$ cat config.mk
export PLATFORM = asap7
export DESIGN_NAME = clock_control
export DESIGN_NICKNAME = d
export VERILOG_FILES = /design/src/rtl/clock_control.sv
export SDC_FILE = /design/constraint.sdc
export NUM_CORES = 1
export LEC_CHECK = 0
export ABC_CLOCK_PERIOD_IN_PS = 250
export BUFFER_PORTS_ARGS = -buffer_cell BUFx2_ASAP7_75t_R
export CORE_MARGIN = 0.5
export CORE_UTILIZATION = 35
export CORNER = BC
export CTS_BUF_LIST = BUFx16f_ASAP7_75t_R
export DETAILED_ROUTE_END_ITERATION = 6
export PLACE_DENSITY_LB_ADDON = 0.25
export SYNTH_ARGS = -nofsm -noshare
export SYNTH_HDL_FRONTEND = slang
export SYNTH_SLANG_ARGS = --single-unit
export TNS_END_PERCENT = 1
$ cat constraint.sdc
# times in ps, capacitances in fF
create_clock -name clk_in -period 250 [get_ports clk_in]
set_clock_uncertainty 20 [all_clocks]
set_input_delay 37.5 -clock clk_in [delete_from_list [all_inputs] [get_ports clk_in]]
set_output_delay 37.5 -clock clk_in [all_outputs]
set_load 1 [all_outputs]
$ cat src/rtl/clock_control.sv
// Front-panel run/stop/step controller for the SSEM clock generator.
// Debounces the panel buttons, edge-detects halt and drives the generator's control inputs.
module clock_control #(
  parameter int unsigned INPUT_CLOCK_FREQUENCY_MHZ = 50,
  parameter int unsigned DEBOUNCE_US               = 10000,
  parameter int unsigned STEP_PULSE_CYCLES         = 2
) (
  input  logic clk_in,
  input  logic reset,
  input  logic run_button,
  input  logic stop_button,
  input  logic step_button,
  input  logic halt,
  output logic stop,
  output logic single_step,
  output logic single_stepping,
  output logic running_lamp,
  output logic halted_lamp
);

  localparam int unsigned DEBOUNCE_CYCLES = INPUT_CLOCK_FREQUENCY_MHZ * DEBOUNCE_US;
  localparam int unsigned CNT_W = (DEBOUNCE_CYCLES > 1) ? $clog2(DEBOUNCE_CYCLES) : 1;
  localparam logic [CNT_W-1:0] CNT_MAX = CNT_W'(DEBOUNCE_CYCLES - 1);
  localparam int unsigned PULSE_W = (STEP_PULSE_CYCLES > 1) ? $clog2(STEP_PULSE_CYCLES) : 1;
  localparam logic [PULSE_W-1:0] PULSE_LAST = PULSE_W'(STEP_PULSE_CYCLES - 1);

  typedef enum logic [1:0] {StIdle, StRun, StStep, StHalt} state_e;

  // Bit 0 = run, bit 1 = stop, bit 2 = step.
  logic [2:0]       raw;
  logic [2:0]       sync1_q, sync2_q, last_q;
  logic [2:0]       level_q, prev_q, armed_q;
  logic [CNT_W-1:0] cnt_q [3];
  logic [1:0]       fill_q;
  logic [2:0]       press;
  logic             halt_q;
  logic             halt_ev, run_ev, stop_ev, step_ev;

  state_e             state_q, state_d;
  logic               step_q, step_d;
  logic [PULSE_W-1:0] pcnt_q, pcnt_d;
  logic               start;

  assign raw = {step_button, stop_button, run_button};

  // A button is armed only once it has been seen released after reset, so a button held
  // through reset produces no event. fill_q marks the synchroniser as refilled after reset.
  always_ff @(posedge clk_in) begin
    if (reset) begin
      sync1_q <= '0;
      sync2_q <= '0;
      last_q  <= '0;
      level_q <= '0;
      prev_q  <= '0;
      armed_q <= '0;
      fill_q  <= '0;
      halt_q  <= 1'b0;
      for (int i = 0; i < 3; i++) cnt_q[i] <= '0;
    end else begin
      sync1_q <= raw;
      sync2_q <= sync1_q;
      last_q  <= sync2_q;
      prev_q  <= level_q;
      fill_q  <= {fill_q[0], 1'b1};
      halt_q  <= halt;
      for (int i = 0; i < 3; i++) begin
        if (sync2_q[i] != last_q[i]) begin
          cnt_q[i] <= '0;
        end else if (cnt_q[i] == CNT_MAX) begin
          level_q[i] <= sync2_q[i];
        end else begin
          cnt_q[i] <= cnt_q[i] + 1'b1;
        end
        if (fill_q[1] && !sync2_q[i]) armed_q[i] <= 1'b1;
      end
    end
  end

  assign press   = level_q & ~prev_q & armed_q;
  assign run_ev  = press[0];
  assign stop_ev = press[1];
  assign step_ev = press[2];
  assign halt_ev = halt & ~halt_q;

  always_comb begin
    state_d = state_q;
    start   = 1'b0;
    case (state_q)
      StIdle: begin
        if (run_ev) begin
          state_d = StRun;
        end else if (step_ev) begin
          state_d = StStep;
          start   = 1'b1;
        end
      end
      StRun: begin
        if (halt_ev)      state_d = StHalt;
        else if (stop_ev) state_d = StStep;
      end
      StStep: begin
        if (halt_ev)                 state_d = StHalt;
        else if (run_ev)             state_d = StRun;
        else if (step_ev && !step_q) start   = 1'b1;
      end
      StHalt: begin
        if (run_ev)       state_d = StRun;
        else if (step_ev) state_d = StStep;
      end
      default: state_d = StIdle;
    endcase

    // Pulse runs only while staying in STEP; a step event mid-pulse is dropped above.
    step_d = 1'b0;
    pcnt_d = pcnt_q;
    if (start) begin
      step_d = 1'b1;
      pcnt_d = PULSE_LAST;
    end else if (state_d == StStep && step_q && pcnt_q != '0) begin
      step_d = 1'b1;
      pcnt_d = pcnt_q - 1'b1;
    end
  end

  always_ff @(posedge clk_in) begin
    if (reset) begin
      state_q         <= StIdle;
      step_q          <= 1'b0;
      pcnt_q          <= '0;
      stop            <= 1'b1;
      single_stepping <= 1'b1;
      running_lamp    <= 1'b0;
      halted_lamp     <= 1'b0;
    end else begin
      state_q         <= state_d;
      step_q          <= step_d;
      pcnt_q          <= pcnt_d;
      stop            <= (state_d == StIdle) || (state_d == StHalt);
      single_stepping <= (state_d != StRun);
      running_lamp    <= (state_d == StRun);
      halted_lamp     <= (state_d == StHalt);
    end
  end

  assign single_step = step_q;

endmodule
# Word-level counts from Yosys, hierarchy flattened
# Memories as Yosys holds them, arrays and structs flattened.
# Cells that the tools add are included.
# W data, S select, Z words.
[op_classes] addsub=4 n_eq_ne=13 n_mux=47 bitwise=14 n_reduce_logical=18
[op_table] op="$mux W19" n=6
[op_table] op="$add A19 B1 Y19 const B" n=3
[op_table] op="$eq A19 B19 Y1 const B" n=3
[op_table] op="$mux W1" n=33
[op_table] op="$mux W2" n=6
[op_table] op="$eq A2 B2 Y1 const B" n=4
[op_table] op="$and A3 B3 Y3" n=2
[op_table] op="$logic_and A1 B1 Y1" n=6
[op_table] op="$or A1 B1 Y1" n=6
[op_table] op="$pmux W2 S3" n=1
[op_table] op="$reduce_and A2 Y1" n=3
[op_table] op="$eq A2 B1 Y1 const B" n=2
[op_table] op="$logic_not A1 Y1" n=4
[op_table] op="$logic_not A2 Y1" n=2
[op_table] op="$not A1 Y1" n=4
[op_table] op="$ne A1 B1 Y1" n=3
[op_table] op="$not A3 Y3" n=1
[op_table] op="$ne A2 B1 Y1 const B" n=1
[op_table] op="$pmux W1 S2" n=1
[op_table] op="$reduce_bool A2 Y1" n=1
[op_table] op="$reduce_or A2 Y1" n=1
[op_table] op="$and A1 B1 Y1" n=1
[op_table] op="$logic_or A1 B1 Y1" n=1
[op_table] op="$sub A1 B1 Y1 const B" n=1
[totals] register_bits=29 ramBits=57 in_bits=6 out_inout_bits=5 word_cells=117 n_memories=1
[mem_list] memory="cnt_q" words=3 word_bits=19 rd=3 rd_ports_with_merged_regs=0 wr=3 line_no="33" text="logic [CNT_W-1:0] cnt_q [3];"

# Logic depth before layout (Yosys ltp)
# Gate-level depths: netlist (run 1).
[logic_depth] word_depth=11 mapped_depth=7 ltp_nobuf=5

# Worst setup path after synthesis (run 1)
# OpenSTA, ideal clock, no wires.
[synth_path] kind="register -> register" start="memory cnt_q[2][3] (netlist name)" end="memory cnt_q[2][16] (netlist name)" setup_time_ps=15.2 arrival_time_ps=212.8 t_required_ps=214.8 slack_ps=2.0 path_stages_with_launch=8 n_path_buf=2 period_less_slack_ps=248.0 cell_sequence="DFFHQNx1 OR5x1 BUFx6f OR5x1 BUFx3 OR5x1 NAND2x1 AND3x2"
[synth_rtl] item="from (decl)" line_no="33"

==> impl_metrics.toml, run 1 <==
[run_status]
run_status = "finished clean"

[clock_network]
cts_setup_buffers = 0
cts_tree = "built"
clockBufferDepth = 2
clk_latency_ps = 40
cts-root-buf = "BUFx16f"
cts_hold_buf = 5
clock_sinks = 86
h-tree-depth = 3
cts_resized = 0
path_clk_slew_ps = 10
cts_buffers = 9

[worst_setup_path]
critPathRequiredTime_ps = 259
end_kind = "register"
cp.arrival_ps = 239
cpMaxStageDelayCell = "OR5x1"
rr_worst_depth = 5
r2r_start = "cnt_q[2][4]"
cp_max_fo = 8
r2r_end = "cnt_q[2][16]"
crit_chain = "OR5x1 > OR5x1 > OR5x1 > NAND2x1 > AND3x2"
slowest_delay_ps = 49
critical-path-top-delay-family = "simple AND/OR/NAND/NOR gates"
reg2reg_slack_ps = 20
critPathKind = "reg -> reg"
critical_path_buf_inv_count = 0
crit_top_cell = "OR5x1"
cp-start-kind = "register"

[grt]
grt_use_total_pct = 5.69
grt_pass1_wl_um = 1330
grt_pass1_vias = 3150
grt_overflow = 0
grt_max_degree = 19

[placement]
post-place-cells = 494
gp_congestion = 0.499
port_buffers = 10
dpl.hpwl_um = 528

[die]
die_h_um = 13.3
start_util_pct = 35.8
row_count = 45
coreArea_um2 = 149
die_area_um2 = 178
ios = 11
die_w_um = 13.3

[timing]
period_needed_ps = 230
max_freq_mhz = 4350
fin_setup_tns_ps = 0
slew_viol_final = 0
rsz0062_at_grt = "no"
finalSetupViolations = 0
worst_pin_slew_ps = 88.5
hold_violations = 0
period_share_pct = 91.9
slew_headroom_pct = 72.4

[yosys]
synth.most_common_cell = "DFFHQNx1"
ys_seq_area_share_pct = 47.0
netlist_area_um2 = 53.3
ys_top_cells_by_count = "DFFHQNx1 (86), AND3x1 (39), NAND2x1 (36)"
ys_warn_count = 1
synthTopCellsByArea = "DFFHQNx1 (47%), AND3x1 (6.4%), NAND2x1 (5.9%), OR3x1 (4.3%), NOR2x1 (3.3%)"
postSynth.asyncResetShare_pct = 0
netlist.area_leader.share_pct = 47.0
avgSynthCellArea_um2 = 0.137
synth.distinct_cells = 32
synth-main-ff-cell = "DFFHQNx1"
synth-seq-cells = 86
synthCells = 390
syn-num-nets = 396
yosys.area.top_type = "DFFHQNx1"

[detailed_routing]
routed_wl_um = 760
routedWlPerCell_um = 1.48
wl_m4_um = 31
num_vias = 3238
route.m3.wl_um = 357
wl_m2_um = 351
drtAntennaViolNets = 0
viasPerCell = 6.30
drt_iter0_drc = 114
dr.pass1.iters = 4
top_layer = "M5"
route.detailed.drc = 0

[hold_path]
min_to = "sync1_q[1]"
min-delay-start = "stop_button"
whs_path_depth = 3
hold_class = "in -> reg"

[final_layout]
diodes = 0
area_delta_synth_final_pct = 14.0
fin_cells = 514
drive_above_1_share_pct = 27.1
nFillCells = 671
fin_nets = 426

[power]
powerDensity_nw_per_um2 = 18900
peakVddDrop_uv = 5320
power.static_leakage_nw = 38.6

[flow_run]
cap_viol_max_count = 0
[report_power, final]
part	leakage, nW	switching, W	internal, W
clock network	3.28	0.000224	0.000339
registers	14.0	0.00000690	0.000532
logic	21.3	0.0000233	0.0000244
total	38.6	0.000254	0.000896
[through the flow]
step	util [%]	instance area, µm²	setup WS, ps	hold slack (ps)	total power, W
6_report	40.8	60.8	20.3	1.44	0.00115
5_1_grt	40.8	60.8	16.2	0.146	0.00118
4_1_cts	40.8	60.8	20.0	2.11	0.00116
3_5_place_dp	38.3	57.1	15.6	13.3	0.000599
3_3_place_gp	38.3	57.1	17.1	13.5	0.000598
2_1_floorplan	-	53.3	2.04	12.8	0.000589
[layer usage]
metal / GRT usage [%] / up-vias
M1: - / 1396
M2: 13.0 / 1733
M3: 10.7 / 87
M4: 2.02 / 22
M5: 2.15 / 0
M6: 0 / 0
M7: 0 / -
[cells by family (layout without fill, tap and decap cells)]
kind of cell / Yosys count / after routing / share of synthesized area, %
xor gates and xnor gates: 14 / 14 / 4.24
buffers and inverters: 44 / 78 / 4.26
and+or+nand+nor: 195 / 195 / 33.7
DFF: 86 / 86 / 47.0
AOI/OAI and AO/OA: 51 / 51 / 10.8
[final cells by class]
type	instances	area (µm²)	share of cell area, %
Multi-Input combinational cell	260	26.0	42.7
Sequential cell	86	25.1	41.2
Clock buffer	9	2.89	4.75
Tap cell	90	2.62	4.31
Timing Repair Buffer	28	2.23	3.67
Inverter	35	1.53	2.52
Clock inverter	6	0.481	0.791
[worst max-delay path by stage]
stage	from	endpoint	slack, ps	cells after the start
after floorplan	cnt_q[2][3]	cnt_q[2][16]	2	7
after global placement	cnt_q[2][4]	cnt_q[2][16]	17	5
after detailed placement	cnt_q[2][4]	cnt_q[2][16]	16	5
after CTS	cnt_q[2][4]	cnt_q[2][16]	20	5
after global routing	cnt_q[2][4]	cnt_q[2][16]	16	5
final	cnt_q[2][4]	cnt_q[2][16]	20	5
[tightest hold or removal path, delay by kind of cell]
kind	cells	cell delay, ps
buffers and inverters	2	22
AND/OR/NAND/NOR	1	12
[flip-flops by register name, indices dropped and copies added (netlist names), 2 cells and up]
name	cells
armed_q	3
cnt_q	57
fill_q	2
last_q	3
level_q	3
prev_q	3
state_q	2
sync1_q	3
sync2_q	3
[cells in the final DEF, fill, tap and decap left out, types with 4 or more instances in the layout]
| cell type | n |
|---|---|
| DFFHQNx1 | 86 |
| BUFx3 | 13 |
| OA211x2 | 6 |
| NAND3x1 | 4 |
| OAI21x1 | 10 |
| XOR2x2 | 8 |
| OR2x2 | 15 |
| OR3x1 | 26 |
| OR4x1 | 17 |
| NOR2x1 | 20 |
| OA21x2 | 12 |
| AND4x1 | 8 |
| BUFx16f | 9 |
| AOI21x1 | 6 |
| INVx1 | 35 |
| AO21x1 | 10 |
| OR5x1 | 5 |
| AND2x2 | 19 |
| AND3x1 | 39 |
| BUFx2 | 15 |
| XNOR2x2 | 5 |
| NAND2x1 | 36 |
Note: power is estimated with default switching activity, not from simulation.
==> inputs of run 2 (changes only) <==
--- a/config.mk
+++ b/config.mk
@@ -8,7 +8,7 @@
 export ABC_CLOCK_PERIOD_IN_PS = 250
 export BUFFER_PORTS_ARGS = -buffer_cell BUFx2_ASAP7_75t_R
 export CORE_MARGIN = 0.5
-export CORE_UTILIZATION = 35
+export CORE_UTILIZATION = 50
 export CORNER = BC
 export CTS_BUF_LIST = BUFx16f_ASAP7_75t_R
 export DETAILED_ROUTE_END_ITERATION = 6
--- a/constraint.sdc
+++ b/constraint.sdc
@@ -3,4 +3,4 @@
 set_clock_uncertainty 20 [all_clocks]
 set_input_delay 37.5 -clock clk_in [delete_from_list [all_inputs] [get_ports clk_in]]
 set_output_delay 37.5 -clock clk_in [all_outputs]
-set_load 1 [all_outputs]
+set_load 10 [all_outputs]
==> run 2 against run 1 <==
- via count up 1.7%
- cell area increased by 0.98%
- hold slack improved by 2.1 ps
- critical path depth unchanged
- combinational power up 3%
- clock power up 20%
- core utilization rose by 18 points
- fmax is 1.7% lower
- final cell count shrank 2.1%
- sequential power is essentially flat
==> impl_metrics.toml, run 2 (synthesized netlist as in run 1, its figures left out) <==
[detailed_routing]
num_vias = 3292
routedWlPerCell_um = 1.52
viasPerCell = 6.54
drt_iter0_drc = 60
routed_wl_um = 767
route.detailed.drc = 0
drtAntennaViolNets = 0
dr.pass1.iters = 3

[hold_path]
hold_class = "in -> reg"
min-delay-start = "stop_button"

[final_layout]
layout_common_cells = "DFFHQNx1 (86), AND3x1 (39), NAND2x1 (36)"
fin_nets = 428
top_register = "cnt_q"
mostFrequentLayoutCell = "DFFHQNx1"
nFillCells = 514
multi_input_area_um2 = 26.0
diodes = 0
seqCellArea_um2 = 25.1
area_delta_synth_final_pct = 15.1
largest_reg_flops = 57
drive_above_1_share_pct = 27.6

[worst_setup_path]
critPathRequiredTime_ps = 257
slowest_delay_ps = 50
crit_top_cell = "OR5x1"
r2r_start = "cnt_q[2][4]"
cp.arrival_ps = 240
critPathKind = "reg -> reg"
cpMaxStageDelayCell = "OR5x1"
critical-path-top-delay-family = "simple AND/OR/NAND/NOR gates"
end_kind = "register"
crit_chain = "OR5x1 > OR5x1 > OR5x1 > NAND2x1 > AND3x2"
critical_path_buf_inv_count = 0
cp-start-kind = "register"
startpoint = "cnt_q[2][4]"
cp_max_fo = 8

[power]
power.static_leakage_nw = 39.6
fin_total_pwr_w = 0.00126
powerDensity_nw_per_um2 = 20600
peakVddDrop_uv = 8960

[die]
ios = 11
die_area_um2 = 128
start_util_pct = 50.7
coreArea_um2 = 105
die_h_um = 11.3
row_count = 38
die_w_um = 11.3

[grt]
grt_overflow = 0
grt_pass1_vias = 3143
grt_max_degree = 19
grt_use_total_pct = 8.10
grt_pass1_wl_um = 1330

[placement]
port_buffers = 10
dp_worst_setup_slack_ps = 15.3
gp_congestion = 0.513
dpl.hpwl_um = 550

[clock_network]
path_clk_slew_ps = 10
clock_sinks = 86
h-tree-depth = 3
cts_buffers = 9
cts-root-buf = "BUFx16f"
clockBufferDepth = 2
clk_latency_ps = 38
cts_tree = "built"

[run_status]
run_status = "finished clean"

[timing]
period_share_pct = 93.5
slew_viol_final = 0
slew_headroom_pct = 84.6
fin_setup_tns_ps = 0
period_needed_ps = 234
hold_violations = 0
max_freq_mhz = 4280
worst_pin_slew_ps = 49.3
rsz0062_at_grt = "no"
finalSetupViolations = 0
fin_ws_ps = 16.4

[flow_run]
cap_viol_max_count = 0
## run 2: cell types whose count changed in the layout (fill, tap and decap cells not counted), sizes merged
cell | previous run | this run
INV | 41 | 39
BUF | 37 | 42
## run 2: worst paths after layout
path,depth (start not counted),endpoint,slack (ps)
worst min-delay path,3,sync1_q[1],4
worst max register to register,5,cnt_q[2][16],16
worst min register to register,1,fill_q[1],13
worst max-delay path,5,cnt_q[2][16],16
## run 2: worst min-delay path, cell delays in order
cell and delay, ps:
BUFx2 10, BUFx2 12, AND2x2 12
## run 2: layout make-up
class | count | share of cell area (%)
well taps | 76 | 3.61
inverters | 35 | 2.49
multi-input cells | 260 | 42.3
clock buffers | 12 | 6.27
repair buffers | 30 | 3.92
flip-flops and latches | 86 | 40.8
clock inverters | 4 | 0.570
## run 2: what timing repair did
action                                 in CTS  in global routing
gates resized for setup                     0                  0
hold buffers                                5                  0
endpoints found under the hold margin       7                  0
setup buffers                               0                  0
## run 2: metrics by stage
| step | std cells | area (µm²) | util, % | hold WS [ps] |
|---|---|---|---|---|
| after floorplan | 390 | 53.3 | - | 12.8 |
| after global placement | 482 | 56.9 | 54.0 | 12.8 |
| after detailed placement | 482 | 56.9 | 54.0 | 13.2 |
| after CTS | 503 | 61.4 | 58.4 | 2.51 |
| after global routing | 503 | 61.4 | 58.4 | 2.55 |
| final | 503 | 61.4 | 58.4 | 3.51 |
## run 2: report_power, final
part           switching, W  internal, W  leakage [nW]
combinational     0.0000236    0.0000253          21.4
sequential       0.00000684     0.000531          14.0
clock              0.000233     0.000444          4.17
total              0.000264      0.00100          39.6
## run 2: metal layers
layer	wire length, µm	share of wire, %	up-vias	track usage (%)
M3	368	48	93	15.2
M7	0	0	-	0
M4	34	4.4	14	2.28
M5	15	2.0	0	2.79
M2	349	46	1784	19.6
M6	0	0	0	0
M1	-	-	1401	-
==> inputs of run 3 (changes only) <==
--- a/config.mk
+++ b/config.mk
@@ -13,6 +13,7 @@
 export CTS_BUF_LIST = BUFx16f_ASAP7_75t_R
 export DETAILED_ROUTE_END_ITERATION = 6
 export PLACE_DENSITY_LB_ADDON = 0.25
+export REMOVE_ABC_BUFFERS = 1
 export SYNTH_ARGS = -nofsm -noshare
 export SYNTH_HDL_FRONTEND = slang
 export SYNTH_SLANG_ARGS = --single-unit
==> run 3 against run 2 <==
- die area unchanged
- sequential power about the same
- critical path type unchanged
- sequential cell count is the same
- clock-buffer cell count decreased by 2
- combinational power fell by 3%
- first-iteration DRC count rose by 53%
- core utilization decreased by 0.98 points
==> impl_metrics.toml, run 3 (synthesized netlist as in run 1, its figures left out) <==
[final_layout]
area_delta_synth_final_pct = 13.2
top_register = "cnt_q"
layout_common_cells = "DFFHQNx1 (86), AND3x1 (39), INVx1 (36), NAND2x1 (36), OR3x1 (26)"
fin_nets = 424
drive_above_1_share_pct = 26.5
largest_reg_flops = 57
diodes = 0
design_area_um2 = 60.4
mostFrequentLayoutCell = "DFFHQNx1"
nFillCells = 512

[worst_setup_path]
critPathRequiredTime_ps = 258
cp-start-kind = "register"
slowest_delay_ps = 49
cpMaxStageDelayCell = "OR5x1"
startpoint = "cnt_q[2][4]"
end_kind = "register"
r2r_start = "cnt_q[2][4]"
crit_top_cell = "OR5x1"
cp_max_fo = 8
cp.arrival_ps = 239
critPathKind = "reg -> reg"
crit_chain = "OR5x1 > OR5x1 > OR5x1 > NAND2x1 > AND3x2"

[die]
ios = 11
row_count = 38
die_area_um2 = 128
start_util_pct = 50.7
die_w_um = 11.3
coreArea_um2 = 105
die_h_um = 11.3

[placement]
dpl.hpwl_um = 517
gp_congestion = 0.500
port_buffers = 10
place_area_um2 = 56.6

[timing]
slew_viol_final = 0
max_freq_mhz = 4330
rsz0062_at_grt = "no"
hold_violations = 0
period_share_pct = 92.4
worst_pin_slew_ps = 90.4
finalSetupViolations = 0
period_needed_ps = 231
fin_hold_ws_ps = 4.01
fin_setup_tns_ps = 0
slew_headroom_pct = 71.8

[detailed_routing]
wl_m2_um = 340
wl_m4_um = 33
routed_wl_um = 735
drtAntennaViolNets = 0
route.m3.wl_um = 345
routedWlPerCell_um = 1.48
drt_iter0_drc = 92
viasPerCell = 6.49
num_vias = 3230
dr.pass1.iters = 4
route.detailed.drc = 0

[clock_network]
cts_buffers = 9
clk_latency_ps = 37
cts-root-buf = "BUFx16f"
h-tree-depth = 3
clockBufferDepth = 2
cts_resized = 0
clock_sinks = 86
cts_tree = "built"
path_clk_slew_ps = 10

[flow_run]
cap_viol_max_count = 0

[grt]
grt_overflow = 0
grt_max_degree = 20
grt_pass1_vias = 3048
grt_use_total_pct = 7.77
grt_pass1_wl_um = 1290

[hold_path]
min-delay-start = "step_button"
hold_class = "in -> reg"

[run_status]
run_status = "finished clean"

[power]
fin_total_pwr_w = 0.00117
peakVddDrop_uv = 11000
powerDensity_nw_per_um2 = 19300
power.static_leakage_nw = 38.5
[run 3: metal layers]
layer,up-vias,part of all wire (%),GRT usage [%]
M7,-,0,0
M6,0,0,0
M5,0,2.2,3.29
M4,11,4.5,1.64
M3,90,47,14.3
M2,1736,46,19.0
M1,1393,-,-
[run 3: where the power goes]
part	leakage [nW]	switching [W]	internal (W)	total, W
combinational	21.1	0.0000232	0.0000241	0.0000473
clock	3.42	0.000212	0.000369	0.000581
sequential	14.0	0.00000696	0.000532	0.000539
total	38.5	0.000242	0.000925	0.00117
[run 3: critical path, delay by kind of cell, from the launching register on]
| kind | cells | cell delay (ps) |
|---|---|---|
| AND/OR/NAND/NOR | 5 | 158 |
| flip-flops | 1 | 42 |
[run 3: final cells by class]
cell class	instances	area [µm²]	share of cell area, %
multi-input combinational	260	26.0	43.0
timing repair buffer	26	2.07	3.43
clock buffer	10	3.21	5.31
clock inverter	5	0.292	0.483
inverter	35	1.53	2.54
sequential	86	25.1	41.5
tap	76	2.22	3.67
[run 3: path summary, 6_finish.rpt]
kind / endpoint / slack, ps / cells after the start
hold reg to reg: sync2_q[0] / 13 / 1
setup reg to reg: cnt_q[2][16] / 19 / 5
setup / recovery: cnt_q[2][16] / 19 / 5
hold / removal: sync1_q[2] / 4 / 3
[run 3: stage by stage]
step	instances	util, %	setup WS (ps)
after floorplan	381	-	-2.25
after global placement	479	53.8	18.7
after detailed placement	479	53.8	16.4
after CTS	498	57.4	19.7
after global routing	498	57.4	13.3
final	498	57.4	19.1
[run 3: timing repair]
item	4_1_cts	5_1_grt
hold buffers	4	0
setup buffers	0	0
endpoints found under the hold margin	4	0
